File: src/rtl/lcd_bus_writer_pkg.sv
// lcd_pkg
// Shared definitions for the LCD bus writer: RS encoding, the request
// entry layout held in the FIFO, bus FSM state encoding and the default
// 20 MHz timing constants.
//   RS_CMD / RS_DATA  : values driven on lcd_rs for command / data writes
//   lcd_req_t         : 9-bit FIFO entry {rs, byte}
//   ST_*              : bus FSM states
//   T_*_DEF           : default cycle counts for the 20 MHz panel clock
package lcd_pkg;

  localparam logic RS_CMD  = 1'b0;
  localparam logic RS_DATA = 1'b1;

  typedef struct packed {
    logic       rs;
    logic [7:0] val;
  } lcd_req_t;

  localparam logic [2:0] ST_IDLE  = 3'd0;
  localparam logic [2:0] ST_SETUP = 3'd1;
  localparam logic [2:0] ST_PULSE = 3'd2;
  localparam logic [2:0] ST_HOLD  = 3'd3;
  localparam logic [2:0] ST_EXEC  = 3'd4;

  localparam int T_SETUP_DEF = 2;
  localparam int T_PULSE_DEF = 10;
  localparam int T_HOLD_DEF  = 2;
  localparam int T_EXEC_DEF  = 1440;

  // Largest of the four phase lengths; sizes the shared phase counter.
  function automatic int max_of4(input int a, input int b, input int c, input int d);
    int m;
    m = a;
    if (b > m) m = b;
    if (c > m) m = c;
    if (d > m) m = d;
    return m;
  endfunction

endpackage

File: src/rtl/lcd_bus_writer_if.sv
// lcd_bus_writer_if
// Bundles the upstream request strobes and the LCD panel pins.
//   dr/direc   : command request level and byte
//   wr/dbi     : data request level and byte
//   lcd_rs/rw/e/db : 6800-style panel bus
//   busy/overflow  : status back to the requester
// Modport slave is the writer's view, master is the requester/panel side.
interface lcd_bus_writer_if;
  logic       dr;
  logic [7:0] direc;
  logic       wr;
  logic [7:0] dbi;
  logic       lcd_rs;
  logic       lcd_rw;
  logic       lcd_e;
  logic [7:0] lcd_db;
  logic       busy;
  logic       overflow;

  modport slave (
    input  dr, direc, wr, dbi,
    output lcd_rs, lcd_rw, lcd_e, lcd_db, busy, overflow
  );

  modport master (
    output dr, direc, wr, dbi,
    input  lcd_rs, lcd_rw, lcd_e, lcd_db, busy, overflow
  );
endinterface

File: src/rtl/lcd_bus_writer_fifo.sv
// lcd_req_fifo
// Request FIFO of DEPTH 9-bit entries with two push ports written in the
// same cycle (cmd port first, data port second) and one pop port.
//   clk, rst            : clock, asynchronous active-low reset
//   push_cmd/cmd_entry  : first push port
//   push_data/data_entry: second push port
//   pop                 : remove head (ignored when empty)
//   head                : current head entry
//   empty / empty_next  : occupancy now / after this clock edge
//   drop                : a push request this cycle was rejected
module lcd_req_fifo
  import lcd_pkg::*;
#(
  parameter int DEPTH = 4
) (
  input  logic     clk,
  input  logic     rst,
  input  logic     push_cmd,
  input  lcd_req_t cmd_entry,
  input  logic     push_data,
  input  lcd_req_t data_entry,
  input  logic     pop,
  output lcd_req_t head,
  output logic     empty,
  output logic     empty_next,
  output logic     drop
);

  localparam int AW = $clog2(DEPTH);
  localparam int CW = AW + 1;

  lcd_req_t      mem [DEPTH];
  logic [AW-1:0] wr_ptr;
  logic [AW-1:0] rd_ptr;
  logic [AW-1:0] wr_ptr_data;
  logic [CW-1:0] count;
  logic [CW-1:0] count_next;
  logic [CW-1:0] free;
  logic          pop_ok;
  logic          acc_cmd;
  logic          acc_data;

  // A same-cycle pop frees its slot before pushes are judged, so a full
  // FIFO being drained still accepts one push. The data entry needs a
  // slot beyond whatever the cmd entry took.
  always_comb begin
    pop_ok      = pop && (count != '0);
    free        = CW'(DEPTH) - count + CW'(pop_ok);
    acc_cmd     = push_cmd && (free != '0);
    acc_data    = push_data && (free > CW'(acc_cmd));
    wr_ptr_data = acc_cmd ? wr_ptr + AW'(1) : wr_ptr;
    drop        = (push_cmd && !acc_cmd) || (push_data && !acc_data);
    count_next  = count + CW'(acc_cmd) + CW'(acc_data) - CW'(pop_ok);
  end

  always_ff @(posedge clk or negedge rst) begin
    if (!rst) begin
      wr_ptr <= '0;
      rd_ptr <= '0;
      count  <= '0;
    end else begin
      wr_ptr <= wr_ptr + AW'(acc_cmd) + AW'(acc_data);
      rd_ptr <= rd_ptr + AW'(pop_ok);
      count  <= count_next;
    end
  end

  // Storage needs no reset: the pointers decide what is valid.
  always_ff @(posedge clk) begin
    if (acc_cmd)  mem[wr_ptr]      <= cmd_entry;
    if (acc_data) mem[wr_ptr_data] <= data_entry;
  end

  assign head       = mem[rd_ptr];
  assign empty      = (count == '0);
  assign empty_next = (count_next == '0);

endmodule

File: src/rtl/lcd_bus_writer.sv
// lcd_bus_writer
// Turns command/data request edges into timed 6800-style LCD write cycles,
// buffering requests in lcd_req_fifo so the requester never waits on the
// panel's execution time.
//   clk  : system clock (20 MHz)
//   rst  : asynchronous active-low reset
//   bus  : lcd_bus_writer_if.slave (requests in, panel pins and status out)
module lcd_bus_writer
  import lcd_pkg::*;
#(
  parameter int T_SETUP = T_SETUP_DEF,
  parameter int T_PULSE = T_PULSE_DEF,
  parameter int T_HOLD  = T_HOLD_DEF,
  parameter int T_EXEC  = T_EXEC_DEF,
  parameter int DEPTH   = 4
) (
  input logic clk,
  input logic rst,
  lcd_bus_writer_if.slave bus
);

  localparam int T_MAX = max_of4(T_SETUP, T_PULSE, T_HOLD, T_EXEC);
  localparam int CNT_W = (T_MAX > 1) ? $clog2(T_MAX) : 1;

  logic             dr_q;
  logic             wr_q;
  logic             cmd_edge;
  logic             data_edge;
  logic [2:0]       state;
  logic [2:0]       state_nxt;
  logic [CNT_W-1:0] cnt;
  logic [CNT_W-1:0] cnt_nxt;
  logic             pop;
  lcd_req_t         head;
  lcd_req_t         cmd_entry;
  lcd_req_t         data_entry;
  logic             fifo_empty;
  logic             fifo_empty_next;
  logic             drop;
  logic             rs_q;
  logic [7:0]       db_q;
  logic             e_q;
  logic             busy_q;
  logic             overflow_q;

  assign cmd_edge   = bus.dr & ~dr_q;
  assign data_edge  = bus.wr & ~wr_q;
  assign cmd_entry  = '{rs: RS_CMD,  val: bus.direc};
  assign data_entry = '{rs: RS_DATA, val: bus.dbi};
  assign pop        = (state == ST_IDLE) && !fifo_empty;

  lcd_req_fifo #(.DEPTH(DEPTH)) u_fifo (
    .clk        (clk),
    .rst        (rst),
    .push_cmd   (cmd_edge),
    .cmd_entry  (cmd_entry),
    .push_data  (data_edge),
    .data_entry (data_entry),
    .pop        (pop),
    .head       (head),
    .empty      (fifo_empty),
    .empty_next (fifo_empty_next),
    .drop       (drop)
  );

  // Each phase reloads the shared counter with its length minus one and
  // advances once the counter has run down to zero.
  always_comb begin
    state_nxt = state;
    cnt_nxt   = cnt;
    case (state)
      ST_IDLE: begin
        if (!fifo_empty) begin
          state_nxt = ST_SETUP;
          cnt_nxt   = CNT_W'(T_SETUP - 1);
        end
      end
      ST_SETUP: begin
        if (cnt == '0) begin
          state_nxt = ST_PULSE;
          cnt_nxt   = CNT_W'(T_PULSE - 1);
        end else begin
          cnt_nxt = cnt - CNT_W'(1);
        end
      end
      ST_PULSE: begin
        if (cnt == '0) begin
          state_nxt = ST_HOLD;
          cnt_nxt   = CNT_W'(T_HOLD - 1);
        end else begin
          cnt_nxt = cnt - CNT_W'(1);
        end
      end
      ST_HOLD: begin
        if (cnt == '0) begin
          state_nxt = ST_EXEC;
          cnt_nxt   = CNT_W'(T_EXEC - 1);
        end else begin
          cnt_nxt = cnt - CNT_W'(1);
        end
      end
      ST_EXEC: begin
        if (cnt == '0) begin
          state_nxt = ST_IDLE;
          cnt_nxt   = '0;
        end else begin
          cnt_nxt = cnt - CNT_W'(1);
        end
      end
      default: begin
        state_nxt = ST_IDLE;
        cnt_nxt   = '0;
      end
    endcase
  end

  // E and busy are registered from next-state values so they line up
  // exactly with the phase boundaries and never glitch.
  always_ff @(posedge clk or negedge rst) begin
    if (!rst) begin
      dr_q       <= 1'b0;
      wr_q       <= 1'b0;
      state      <= ST_IDLE;
      cnt        <= '0;
      rs_q       <= RS_CMD;
      db_q       <= 8'h00;
      e_q        <= 1'b0;
      busy_q     <= 1'b0;
      overflow_q <= 1'b0;
    end else begin
      dr_q       <= bus.dr;
      wr_q       <= bus.wr;
      state      <= state_nxt;
      cnt        <= cnt_nxt;
      e_q        <= (state_nxt == ST_PULSE);
      busy_q     <= (state_nxt != ST_IDLE) || !fifo_empty_next;
      overflow_q <= overflow_q | drop;
      if (pop) begin
        rs_q <= head.rs;
        db_q <= head.val;
      end
    end
  end

  assign bus.lcd_rs   = rs_q;
  assign bus.lcd_rw   = 1'b0;
  assign bus.lcd_e    = e_q;
  assign bus.lcd_db   = db_q;
  assign bus.busy     = busy_q;
  assign bus.overflow = overflow_q;

endmodule

File: src/flat_wrapper.sv
// flat-port wrapper written by rule: the top's interface ports become plain ports
module lcd_bus_writer_flat import lcd_pkg::*;
#(
  parameter int T_SETUP = T_SETUP_DEF,
  parameter int T_PULSE = T_PULSE_DEF,
  parameter int T_HOLD  = T_HOLD_DEF,
  parameter int T_EXEC  = T_EXEC_DEF,
  parameter int DEPTH   = 4
)
  (clk, rst, bus_dr, bus_direc, bus_wr, bus_dbi, bus_lcd_rs, bus_lcd_rw, bus_lcd_e, bus_lcd_db, bus_busy, bus_overflow);
  lcd_bus_writer_if bus_i ();
  input logic clk;
  input logic rst;
  input wire logic [$bits(bus_i.dr)-1:0] bus_dr;
  input wire logic [$bits(bus_i.direc)-1:0] bus_direc;
  input wire logic [$bits(bus_i.wr)-1:0] bus_wr;
  input wire logic [$bits(bus_i.dbi)-1:0] bus_dbi;
  output wire logic [$bits(bus_i.lcd_rs)-1:0] bus_lcd_rs;
  output wire logic [$bits(bus_i.lcd_rw)-1:0] bus_lcd_rw;
  output wire logic [$bits(bus_i.lcd_e)-1:0] bus_lcd_e;
  output wire logic [$bits(bus_i.lcd_db)-1:0] bus_lcd_db;
  output wire logic [$bits(bus_i.busy)-1:0] bus_busy;
  output wire logic [$bits(bus_i.overflow)-1:0] bus_overflow;
  assign bus_i.dr = bus_dr;
  assign bus_i.direc = bus_direc;
  assign bus_i.wr = bus_wr;
  assign bus_i.dbi = bus_dbi;
  assign bus_lcd_rs = bus_i.lcd_rs;
  assign bus_lcd_rw = bus_i.lcd_rw;
  assign bus_lcd_e = bus_i.lcd_e;
  assign bus_lcd_db = bus_i.lcd_db;
  assign bus_busy = bus_i.busy;
  assign bus_overflow = bus_i.overflow;
  lcd_bus_writer #(.T_SETUP(T_SETUP), .T_PULSE(T_PULSE), .T_HOLD(T_HOLD), .T_EXEC(T_EXEC), .DEPTH(DEPTH)) u_core (.clk(clk), .rst(rst), .bus(bus_i));
endmodule
File: config.mk
export PLATFORM = ihp-sg13g2
export DESIGN_NAME = lcd_bus_writer_flat
export DESIGN_NICKNAME = d
export VERILOG_FILES = /design/src/rtl/lcd_bus_writer_pkg.sv /design/src/rtl/lcd_bus_writer_if.sv /design/src/rtl/lcd_bus_writer_fifo.sv /design/src/rtl/lcd_bus_writer.sv /design/src/flat_wrapper.sv
export SDC_FILE = /design/constraint.sdc
export NUM_CORES = 1
export LEC_CHECK = 0
export BUFFER_PORTS_ARGS = -buffer_cell sg13g2_buf_4
export CAP_MARGIN = 20
export CELL_PAD_IN_SITES_DETAIL_PLACEMENT = 1
export CELL_PAD_IN_SITES_GLOBAL_PLACEMENT = 1
export CORE_ASPECT_RATIO = 0.7
export CORE_MARGIN = 22
export CORE_UTILIZATION = 50
export CTS_BUF_LIST = sg13g2_buf_16
export DETAILED_ROUTE_END_ITERATION = 8
export GPL_TIMING_DRIVEN = 0
export PLACE_DENSITY = 0.86
export SYNTH_ARGS = -nofsm -noshare
export SYNTH_HDL_FRONTEND = slang
export SYNTH_SLANG_ARGS = --single-unit
File: constraint.sdc
create_clock -name clk -period 3.42 [get_ports clk]
set_input_delay 0.171 -clock clk [delete_from_list [all_inputs] [get_ports clk]]
set_output_delay 0.171 -clock clk [all_outputs]
set_load 0.02 [all_outputs]
### Word level (Yosys, flattened, before mapping)

Memories as Yosys holds them, arrays and structs flattened. A register that Yosys moved wholly into a read port is not among the register bits.
Index checks and enable logic that the tools add are counted.

| cells by class | value |
|---|---|
| $add $sub $neg | 10 |
| magnitude comparators | 1 |
| eq/ne operators | 6 |
| multiplexer cells | 17 |
| bitwise gates (word level) | 5 |
| reduce and logical (&&, ||, !) cells | 20 |

Operators with widths:

| operator | count |
|---|---|
| $mux W11 | 5 |
| $pmux W11 S5 | 1 |
| $mux W3 | 5 |
| $pmux W3 S5 | 1 |
| $logic_not A11 Y1 | 1 |
| $sub A11 B1 Y11 const B | 1 |
| $add A3 B1 Y3 | 3 |
| $eq A3 B2 Y1 const B | 3 |
| $logic_not A3 Y1 | 3 |
| $reduce_bool A3 Y1 | 3 |
| $add A2 B1 Y2 | 3 |
| $logic_and A1 B1 Y1 | 6 |
| $logic_not A1 Y1 | 5 |
| $mux W1 | 4 |
| $eq A3 B1 Y1 const B | 1 |
| $eq A3 B3 Y1 const B | 1 |
| $gt A3 B1 Y1 | 1 |
| $sub A3 B1 Y3 | 1 |
| $sub A3 B3 Y3 const A | 1 |
| $add A2 B1 Y2 const B | 1 |
| $and A1 B1 Y1 | 2 |
| $logic_or A1 B1 Y1 | 2 |
| $mux W2 | 1 |
| $ne A2 B2 Y1 const B | 1 |
| other kinds (2) | 3 |

| word-level totals | value |
|---|---|
| register bits | 26 |
| memory bits (writable) | 36 |
| output and inout bits | 13 |
| word-level logic and storage cells | 70 |
| memories | 1 |

Memories:

| memory | depth | bits a word | rd ports | clocked after Yosys merged registers in | write ports | RTL line | text |
|---|---|---|---|---|---|---|---|
| u_core.u_fifo.mem | 4 | 9 | 1 | 1 | 2 | lcd_bus_writer_fifo.sv:32 | `lcd_req_t mem [DEPTH];` |

### Longest topological paths before layout

Gate-level depths: netlist (run 1).

| depth | value |
|---|---|
| depth after elaboration | 14 |
| mapped depth | 10 |
| gate-level depth less buffers | 6 |

### By module

From an unflattened synthesis (run 1), not the netlist that was laid out.

| unflattened totals | value |
|---|---|
| cell total of the unflattened synthesis | 384 |
| area total of the unflattened synthesis | 6991.9 µm² |

By module, submodules not included:

| module | times used | cells each | area each (µm²) | sequential area each (µm²) |
|---|---|---|---|---|
| lcd_req_fifo | 1 | 254 | 4520.7 | 2106.5 |
| lcd_bus_writer | 1 | 130 | 2471.2 | 1371.7 |

### Worst setup path after synthesis (run 1)

OpenSTA, ideal clock, no wires.

| timing | value |
|---|---|
| path type | register to register |
| start | reg u_core.state[1] |
| end | mem u_core.u_fifo.mem[3][0] (netlist name) |
| arrival | 1.392 ns |
| required time | 3.302 ns |
| slack | 1.910 ns |
| cell stages (with the launch flop) | 10 |
| path buffers | 3 |
| cell sequence | dfrbpq_1 buf_16 nor3_2 xnor2_1 a21o_2 buf_8 a221oi_1 buf_4 a21o_1 mux2_1 |

RTL lines:

| element | RTL line | text |
|---|---|---|
| start, declared | lcd_bus_writer.sv:29 | `logic [2:0] state;` |
| start signal, assigned | lcd_bus_writer.sv:133 | `state <= state_nxt;` |
| end, declared | lcd_bus_writer_fifo.sv:32 |  |

==> results.md, run 1 <==
- CTS Hold Bufs: 0
- H-tree levels: 4
- FP Rows: 26
- Clk slew on worst S/H paths: 0.02 ns
- First-pass GRT wire length: 26.4 mm
- Filler Cell Count: 867
- RSZ-0062 raised after global routing: no
- CP Class: reg2reg
- Congestion Overflow GR: 0
- Multi-input gate area: 0.00334 mm^2
- Req. time, crit path: 3.51 ns
- Setup slack, reg-to-reg: 0.98 ns
- Metal2 WL: 8.85 mm
- WL per Instance: 32.1 um
- Max-slew violation total from the final report: 0
- Clk Latency, worst-skew pair: 0.21 ns
- Area leader, netlist: dfrbpq_1
- Die height: 145 um
- Post-Syn Instances: 407
- Gpl congestion: 0.479
- CTS max path bufs: 2
- WL final: 16.9 mm
- Post-CTS Setup Bufs: 0
- Synth-to-Final Area Change: 23.6%
- Layout Skew: 0.00844 ns
- Synth unique cells: 38
- Crit. End Element: flip-flop
- Hold depth: 1
- Crit path launch type: flip-flop
- Slew @ Worst Pin: 0.421 ns
- Die Wd: 188 um
- WHS Endpoint: u_core.wr_q$_DFF_PN0_
- Synth top area cells: dfrbpq_1, mux2_1, mux4_1, a21o_1, o21ai_1
- Final total power: 3970 uW
- Core Region: 0.0142 mm^2
- Vias in the first global route: 3,676
- Max Clock Freq: 410 MHz
- Pin count of the biggest net entering global routing: 17
- R2r worst-path depth: 13
- Min-delay src: bus_wr
- Clock sinks: 71
- Min Hold Slack: 0.0559 ns
- # IOs: 33
- WL Metal3: 7.75 mm
- Tapcells: 0
- Top sig layer: Metal5
- CP Max Fanout: 8
- Yosys warnings: 1
- Peak supply drop: 3.38 mV
- Post-Syn Area per Cell: 17.9 um^2
- Effective utilization at floorplan: 51.6%
- Routed Antenna Nets: 0
- Ys flop type: dfrbpq_1
- Share of layout cells above drive strength 1: 14.0%
- First-pass DRT Iterations: 4
- Die ar.: 0.0274 mm^2
- Crit. Startpoint: u_core.state[1]$_DFF_PN0_
- Failing checks: fanout limit
- Initial antenna violation count: 0
- I/O Buffers: 31
- Share of the yosys chip area belonging to registers: 47.6%
- Post-route DRC violation count: 0
- Initial DRC count: 214
- Top cell type's share of synthesized area: 47.6%
- Cts repair resizes: 0
- Final Core Density: 63.8%
- Sequential Area: 0.00348 mm^2
- Status: complete, but fails checks
- FF-to-FF Start: u_core.state[1]$_DFF_PN0_
- CTS buffer count: 17
- Crit path DAT: 2.52 ns
- Post-synthesis register bit count: 71
- Worst slew margin: 83.2%
- Via count: 3,453
- Leakage: 0.334 uW
- Final hold vios: 0
- Tcrit/Tclk final: 71.2%
- Min Tclk post-route: 2.44 ns
- CTS tree: done
- Reg2reg end: u_core.u_fifo.mem[0][6]$_DFFE_PP_
- Antenna cell count: 0
- Metal4 wire len: 281 um
- Clock root buffer master: buf_16
- Max-cap violations: 0
- Max-fanout violation count: 1
- PwrDens: 440 mW/mm^2
- Vias/cell: 6.55
- Gr usage total: 8.52%
- Mapped Area: 0.00730 mm^2
- # setup viols final: 0
- Detail Placement HPWL: 12.3 mm
- Final net count: 540
- Hold WC Path Type: in2reg
- Setup TNS: 0 ns
==> Yosys cell counts (all sizes together), types with 2 or more instances <==
cell type  count
dfrbpq        71
o21ai         37
a21o          29
buf           28
nand2         27
nor2          27
mux2          26
nand3         19
nor2b         19
inv           17
a21oi         14
nor3          13
nand4         11
and2           9
mux4           9
nand2b         8
xnor2          8
a221oi         7
a22oi          7
or3            6
nor4           4
or2            3
xor2           3
or4            2
==> registers in the layout, indices dropped and copies added (netlist names), 2 cells and up <==
name	cells
u_core.u_fifo.wr_ptr	2
u_core.u_fifo.rd_ptr	2
u_core.state	3
u_core.bus.lcd_db	8
u_core.u_fifo.count	3
u_core.u_fifo.mem	36
u_core.cnt	11
==> worst max path at each step <==
stage | end | slack (ns) | cells past startpoint
5_1_grt | u_core.u_fifo.mem[0][6]$_DFFE_PP_ | 0.77 | 13
4_1_cts | u_core.u_fifo.mem[0][3]$_DFFE_PP_ | 1.01 | 13
3_3_place_gp | u_core.u_fifo.mem[2][4]$_DFFE_PP_ | 1.57 | 8
3_5_place_dp | u_core.u_fifo.mem[0][6]$_DFFE_PP_ | 1.09 | 13
2_1_floorplan | u_core.u_fifo.mem[3][0]$_DFFE_PP_ | 1.91 | 9
6_report | u_core.u_fifo.mem[0][6]$_DFFE_PP_ | 0.98 | 13
==> per-layer routing <==
layer	vias up	track usage, %
Metal5	-	0
Metal4	4	0
Metal3	65	13.7
Metal2	1676	21.2
Metal1	1708	-
==> final cells by class <==
| class | count | share of cell area, % |
|---|---|---|
| Tie cell | 37 | 2.97 |
| Inverter | 17 | 1.06 |
| Buffer | 28 | 4.16 |
| Multi-Input combinational cell | 289 | 37.0 |
| Sequential cell | 71 | 38.5 |
| Clock buffer | 17 | 8.54 |
| Clock inverter | 9 | 0.542 |
| Timing Repair Buffer | 59 | 7.23 |
==> metrics by stage <==
step | std cells | setup slack [ns] | instance area (um^2)
floorplan | 442 | 1.91 | 7560
global placement | 473 | 1.57 | 8010
CTS | 527 | 1.01 | 9030
detailed placement | 501 | 1.09 | 8210
finish | 527 | 0.984 | 9030
global route | 527 | 0.768 | 9030
==> cells in the final DEF (no fill, tap or decap), types with 2 or more instances in the layout <==
cell type  instances
or4_1              2
nor3_1            12
mux4_1             9
tiehi             36
buf_2              2
a22oi_1            7
nor2_1            27
inv_1             24
a21o_2             2
a221oi_1           7
or2_1              3
nor4_1             3
buf_8              4
nand4_1           11
a21oi_2            2
xor2_1             3
xnor2_1            8
buf_1             40
o21ai_1           37
buf_16            18
or3_1              5
nand2b_1           8
buf_4             40
and2_1             9
a21o_1            27
nor2b_1           18
mux2_1            26
nand3_1           19
a21oi_1           12
dfrbpq_1          71
inv_2              2
nand2_1           27
==> cells by family (layout without fill, tap and decap cells) <==
| family | count (synthesis) | after routing | synth area share (%) |
|---|---|---|---|
| flip-flops | 71 | 71 | 47.6 |
| XOR/XNOR | 11 | 11 | 2.19 |
| multiplexers | 35 | 35 | 11.2 |
| buffers and inverters | 45 | 130 | 6.46 |
| AND/OR/NAND/NOR | 149 | 149 | 18.4 |
| other | 2 | 37 | 0.199 |
| AO/OA/AOI/OAI | 94 | 94 | 14.0 |
==> power breakdown <==
group          internal, uW  switching (uW)
Clock                   724             304
Combinational           611             616
Sequential             1590             132
==> worst max-delay path: stages, from the launching register on <==
cell,delay (ns)
dfrbpq_1,0.20
buf_16,0.09
buf_1,0.15
nor3_2,0.12
buf_1,0.22
xnor2_1,0.33
a21oi_2,0.15
a22oi_1,0.12
buf_4,0.12
buf_1,0.20
or2_1,0.14
buf_8,0.08
buf_1,0.21
a21o_1,0.17
(Power assumes the default switching activity.)
==> run 2, diff against run 1 <==
- ABC_AREA: default -> 1
- CORE_UTILIZATION: 50 -> 47
- PLACE_DENSITY: 0.86 -> 0.85
- clock period: 3.42 -> 2.4 ns (I/O delays scaled with it)
==> run 2 against run 1 <==
Effect of this change:
- first-iteration DRC count increased by 1.9%
- design area decreased by 10%
- hold slack improved by 0.059 ns
- die area decreased by 4.9%
- power increased by 6.3%
- clock skew increased by 0.0091 ns
- the run still ends with fanout limit unresolved
- sequential power increased by 24%
- clock power increased by 41%
- critical path type unchanged
==> results.md, run 2 <==
- Status: complete, but fails checks
- Failing checks: fanout limit
- Via count: 3,249
- Clk slew on worst S/H paths: 0.02 ns
- Clock sinks: 71
- # setup viols final: 0
- RSZ-0062 raised after global routing: no
- Initial DRC count: 218
- Final hold vios: 0
- Simple-gate share of the synthesized area: 18.1%
- Tcrit/Tclk final: 82.6%
- Area leader, netlist: dfrbpq_1
- Most frequent cell after synthesis: nand2_1
- Die ar.: 0.0260 mm^2
- Clock root buffer master: buf_16
- Setup TNS: 0 ns
- Final net count: 539
- H-tree levels: 4
- Post-route DRC violation count: 0
- Leakage: 0.314 uW
- Largest register FFs: 36
- CP Class: reg2reg
- Share of the yosys chip area belonging to registers: 54.3%
- Initial antenna violation count: 0
- CTS tree: done
- Post-synthesis register bit count: 71
- Main combinational cell family by area after synthesis: compound AO/OA/AOI/OAI gates
- XOR/XNOR Fraction of Synth Area: 2.27%
- Max-slew violation total from the final report: 0
- WL per Instance: 28.8 um
- Share of layout cells above drive strength 1: 12.4%
- Max-cap violations: 0
- Post-CTS Setup Bufs: 0
- FP Rows: 25
- Crit path launch type: flip-flop
- Hold WC Path Type: in2reg
- Filler Cell Count: 871
- CTS max path bufs: 2
- Gpl congestion: 0.485
- CP Max Fanout: 8
- Peak supply drop: 5.48 mV
- Synth unique cells: 26
- Pin count of the biggest net entering global routing: 17
- Post-DP Area: 0.00725 mm^2
- Core Region: 0.0132 mm^2
- Clk Latency, worst-skew pair: 0.22 ns
- Yosys warnings: 1
- Effective utilization at floorplan: 48.7%
- Most common library cells after synthesis: nand2_1, dfrbpq_1, inv_1
- Largest reg by FF count: u_core.u_fifo.mem
- Die Wd: 184 um
- CTS buffer count: 17
- Max Clock Freq: 505 MHz
- Antenna cell count: 0
- Top cell type's share of synthesized area: 54.3%
- Max-fanout violation count: 1
- Worst slew margin: 83.6%
- Ys flop type: dfrbpq_1
- Final Instance Area: 0.00810 mm^2
- PwrDens: 521 mW/mm^2
- Vias in the first global route: 3,456
- Post-Syn Area per Cell: 15.5 um^2
- Congestion Overflow GR: 0
- First-pass DRT Iterations: 5
- Layout Skew: 0.0175 ns
- Routed Antenna Nets: 0
- Tapcells: 0
- Crit path DAT: 2.06 ns
- Slew @ Worst Pin: 0.411 ns
- Crit. End Element: flip-flop
- Synth top area cells: dfrbpq_1, nand2_1, o21ai_1, a21oi_1, a22oi_1
- Synth-to-Final Area Change: 26.5%
- Req. time, crit path: 2.48 ns
- Detail Placement HPWL: 11.1 mm
- Gr usage total: 8.20%
- Compound-cell area share of the yosys netlist: 19.6%
- Most frequent cells in the layout: nand2_1, dfrbpq_1, inv_1
- WL final: 15.1 mm
- First-pass GRT wire length: 23.6 mm
- Min Tclk post-route: 1.98 ns
- Die height: 142 um
- Mapped Area: 0.00640 mm^2
- Most common cell after layout, fill and taps aside: nand2_1
- Post-Syn Instances: 413
- # IOs: 33
- I/O Buffers: 31
- Vias/cell: 6.18
- Multiplexer share of the synthesized area: 0%
==> run 2: final timing paths <==
| path | from | to | slack [ns] | depth (start not counted) |
|---|---|---|---|---|
| min in group asynchronous | rst | u_core.u_fifo.rd_ptr[1]$_DFF_PN0_ | 0.35 | 2 |
| min reg2reg | u_core.u_fifo.mem[1][4]$_DFFE_PP_ | u_core.u_fifo.mem[1][4]$_DFFE_PP_ | 0.29 | 2 |
| min | bus_dbi[4] | u_core.u_fifo.mem[1][4]$_DFFE_PP_ | 0.11 | 3 |
| max reg2reg | u_core.state[0]$_DFF_PN0_ | u_core.u_fifo.mem[0][6]$_DFFE_PP_ | 0.42 | 15 |
| max | u_core.state[0]$_DFF_PN0_ | u_core.u_fifo.mem[0][6]$_DFFE_PP_ | 0.42 | 15 |
| max in group asynchronous | rst | u_core.u_fifo.wr_ptr[0]$_DFF_PN0_ | 1.48 | 4 |
==> run 2: repair_timing <==
item | 4_1_cts | 5_1_grt
hold buffers | 2 | 0
endpoints found under the hold margin | 2 | 0
endpoints found under the setup margin | 0 | 0
resized for setup | 0 | 0
==> run 2: per-layer routing <==
| metal | wire length [um] | track usage [%] | up-vias | share of wire, % |
|---|---|---|---|---|
| Metal1 | - | - | 1630 | - |
| Metal2 | 7750 | 19.8 | 1523 | 51 |
| Metal3 | 6980 | 13.8 | 92 | 46 |
| Metal4 | 398 | 0 | 4 | 2.6 |
| Metal5 | 12 | 0 | - | 0.079 |
==> run 2: layout make-up <==
type / instances / area [um^2] / area share, %
Multi-Input combinational cell: 280 / 2570 / 31.7
Clock inverter: 9 / 49.0 / 0.605
Timing Repair Buffer: 52 / 621 / 7.66
Inverter: 53 / 296 / 3.65
Buffer: 7 / 50.8 / 0.627
Sequential cell: 71 / 3480 / 42.9
Clock buffer: 17 / 771 / 9.52
Tie cell: 37 / 269 / 3.32
==> run 2: worst max-delay path, stage by stage, from the launching register on <==
cell	delay (ns)
dfrbpq_1	0.22
nor2_1	0.13
nand2_1	0.18
a21oi_1	0.14
nand2_2	0.11
nand2_2	0.10
inv_2	0.05
nand2_2	0.05
inv_2	0.05
nand2_2	0.05
nand2_1	0.08
nor2b_2	0.12
buf_1	0.19
inv_2	0.07
nand2b_2	0.17
o21ai_1	0.14
==> run 2: report_power, final <==
group / switching [uW] / internal, uW
sequential: 109 / 2020
combinational: 402 / 238
clock: 421 / 1030
total: 933 / 3290
==> run 2: kinds of logic after synthesis <==
group / Yosys count
simple gates: 142
buf+inv: 60
flops: 71
compound gates: 128
other cells: 2
xor+xnor: 10
==> run 2: through the flow <==
stage	util [%]	setup WS [ns]	instances	total power (uW)	hold WS, ns
2_1_floorplan	-	1.03	448	2540	0.152
3_3_place_gp	54.0	0.710	479	2700	0.215
3_5_place_dp	55.1	0.447	498	2760	0.215
4_1_cts	61.6	0.414	526	4230	0.100
5_1_grt	61.6	0.285	526	4380	0.0732
6_report	61.6	0.418	526	4220	0.115
==> run 3, diff against run 2 <==
- CORE_UTILIZATION: 47 -> 42
- PLACE_DENSITY: 0.85 -> 0.8
- clock period: 2.4 -> 1.6 ns (I/O delays scaled with it)
==> run 3 against run 2 <==
Effect of this change:
- the run still ends with fanout limit unresolved
- first-iteration DRC count is 44% higher
- sequential share of layout area fell by 2.5 points
- clock power rose by 51%
- setup slack worse by 0.42 ns
==> results.md, run 3 (synthesis results as in run 2) <==
- Status: complete, but fails checks
- Failing checks: fanout limit
- Clock root buffer master: buf_16
- Setup TNS: 0 ns
- Initial DRC count: 314
- RSZ-0062 raised after global routing: yes
- WL per Instance: 29.3 um
- Max-cap violations: 0
- Req. time, crit path: 1.67 ns
- Most common cell after layout, fill and taps aside: nand2_1
- Pin count of the biggest net entering global routing: 17
- Die height: 147 um
- Antenna cell count: 0
- Most frequent cells in the layout: nand2_1, dfrbpq_1, inv_1
- Vias in the first global route: 3,429
- Die Wd: 192 um
- FP Rows: 27
- Layout Skew: 0.00988 ns
- Final Instance Area: 0.00861 mm^2
- # setup viols final: 0
- Reg2reg end: u_core.u_fifo.mem[0][0]$_DFFE_PP_
- WL Metal3: 7.12 mm
- R2r worst-path depth: 16
- Crit path DAT: 1.67 ns
- WL final: 16.3 mm
- Core Region: 0.0150 mm^2
- Worst slew margin: 89.6%
- Leakage: 0.403 uW
- Max Clock Freq: 626 MHz
- Tcrit/Tclk final: 99.9%
- Final hold vios: 0
- PwrDens: 762 mW/mm^2
- Hold WC Path Type: in2reg
- CP Class: in2reg
- I/O Buffers: 31
- Metal2 WL: 8.49 mm
- Setup slack, reg-to-reg: 0.02 ns
- Largest reg by FF count: u_core.u_fifo.mem
- Crit path launch type: primary input
- Max-slew violation total from the final report: 0
- CP Max Fanout: 5
- Min Hold Slack: 0.0847 ns
- Clock sinks: 71
- Die ar.: 0.0282 mm^2
- Synth-to-Final Area Change: 34.4%
- Final Core Density: 57.2%
- Min-delay src: bus_dbi[1]
- Min Tclk post-route: 1.60 ns
- Max-fanout violation count: 1
- Post-place setup slack: -0.231 ns
- CTS buffer count: 17
- Peak supply drop: 10.8 mV
- Gr usage total: 7.45%
- Metal4 wire len: 680 um
- Initial antenna violation count: 0
- Final net count: 570
- Slew @ Worst Pin: 0.260 ns
- Post-route DRC violation count: 0
- Crit. Startpoint: bus_dr
- Worst setup path end: u_core.u_fifo.mem[0][0]$_DFFE_PP_
- FF-to-FF Start: u_core.state[0]$_DFF_PN0_
- Congestion Overflow GR: 0
- H-tree levels: 4
- CTS max path bufs: 2
- Routed Antenna Nets: 0
- Share of layout cells above drive strength 1: 18.5%
- Post-DP Area: 0.00725 mm^2
- Clk slew on worst S/H paths: 0.02 ns
- Worst setup margin: 0.00201 ns
- First-pass GRT wire length: 23.5 mm
- Largest register FFs: 36
- CTS tree: done
- Vias/cell: 5.97
- First-pass DRT Iterations: 4
- Effective utilization at floorplan: 42.6%
- Tapcells: 0
- Via count: 3,326
- Detail Placement HPWL: 11.1 mm
- # IOs: 33
- Gpl congestion: 0.481
- Crit. End Element: flip-flop
- Clk Latency, worst-skew pair: 0.21 ns
[run 3: cell types whose count changed in the layout (fill, tap and decap cells not counted), sizes merged]
cell / previous run / this run
buf: 74 / 105
[run 3: power by group]
group	internal [uW]	switching (uW)
sequential	3030	170
clock	1550	642
combinational	495	676
[run 3: layer usage]
layer	GRT usage, %	vias up	share of wire (%)
Metal1	-	1684	-
Metal2	18.2	1544	52
Metal3	12.1	96	44
Metal4	0.224	2	4.2
Metal5	0	-	0.16
[run 3: stage by stage]
stage                     cells  total power (uW)
final                       557              6560
after CTS                   536              6400
after floorplan             448              3810
after detailed placement    499              4140
after global placement      479              4060
after global routing        557              6790
[run 3: worst min path at each step]
stage	to	cells after the start
2_1_floorplan	u_core.dr_q$_DFF_PN0_	0
3_3_place_gp	u_core.dr_q$_DFF_PN0_	1
3_5_place_dp	u_core.wr_q$_DFF_PN0_	1
4_1_cts	u_core.u_fifo.mem[3][4]$_DFFE_PP_	3
5_1_grt	u_core.u_fifo.mem[1][7]$_DFFE_PP_	3
6_report	u_core.u_fifo.mem[3][1]$_DFFE_PP_	3
[run 3: final cells by class]
class | count | area, um^2
buffer | 7 | 50.8
clock buffer | 17 | 771
multi-input combinational | 280 | 2610
timing repair buffer | 83 | 1060
clock inverter | 9 | 49.0
fill | 998 | 6430
sequential | 71 | 3490
tie | 37 | 269
inverter | 53 | 316
[run 3: repair_timing]
action                                 CTS  global route
setup buffers                            9            21
hold buffers                             2             0
gates resized for setup                 13            26
pin swaps                                3             8
setup endpoints to repair               40            40
endpoints found under the hold margin    2             0
[run 3: critical path, stage by stage]
cell	delay, ns
dlygate4sd3_1	0.35
buf_4	0.09
nor2b_1	0.23
nand2_2	0.12
inv_2	0.05
nand2_2	0.07
nand2_1	0.08
nand2_2	0.08
nor2b_2	0.11
buf_8	0.09
inv_8	0.02
nand2b_2	0.08
buf_8	0.11
o21ai_1	0.09
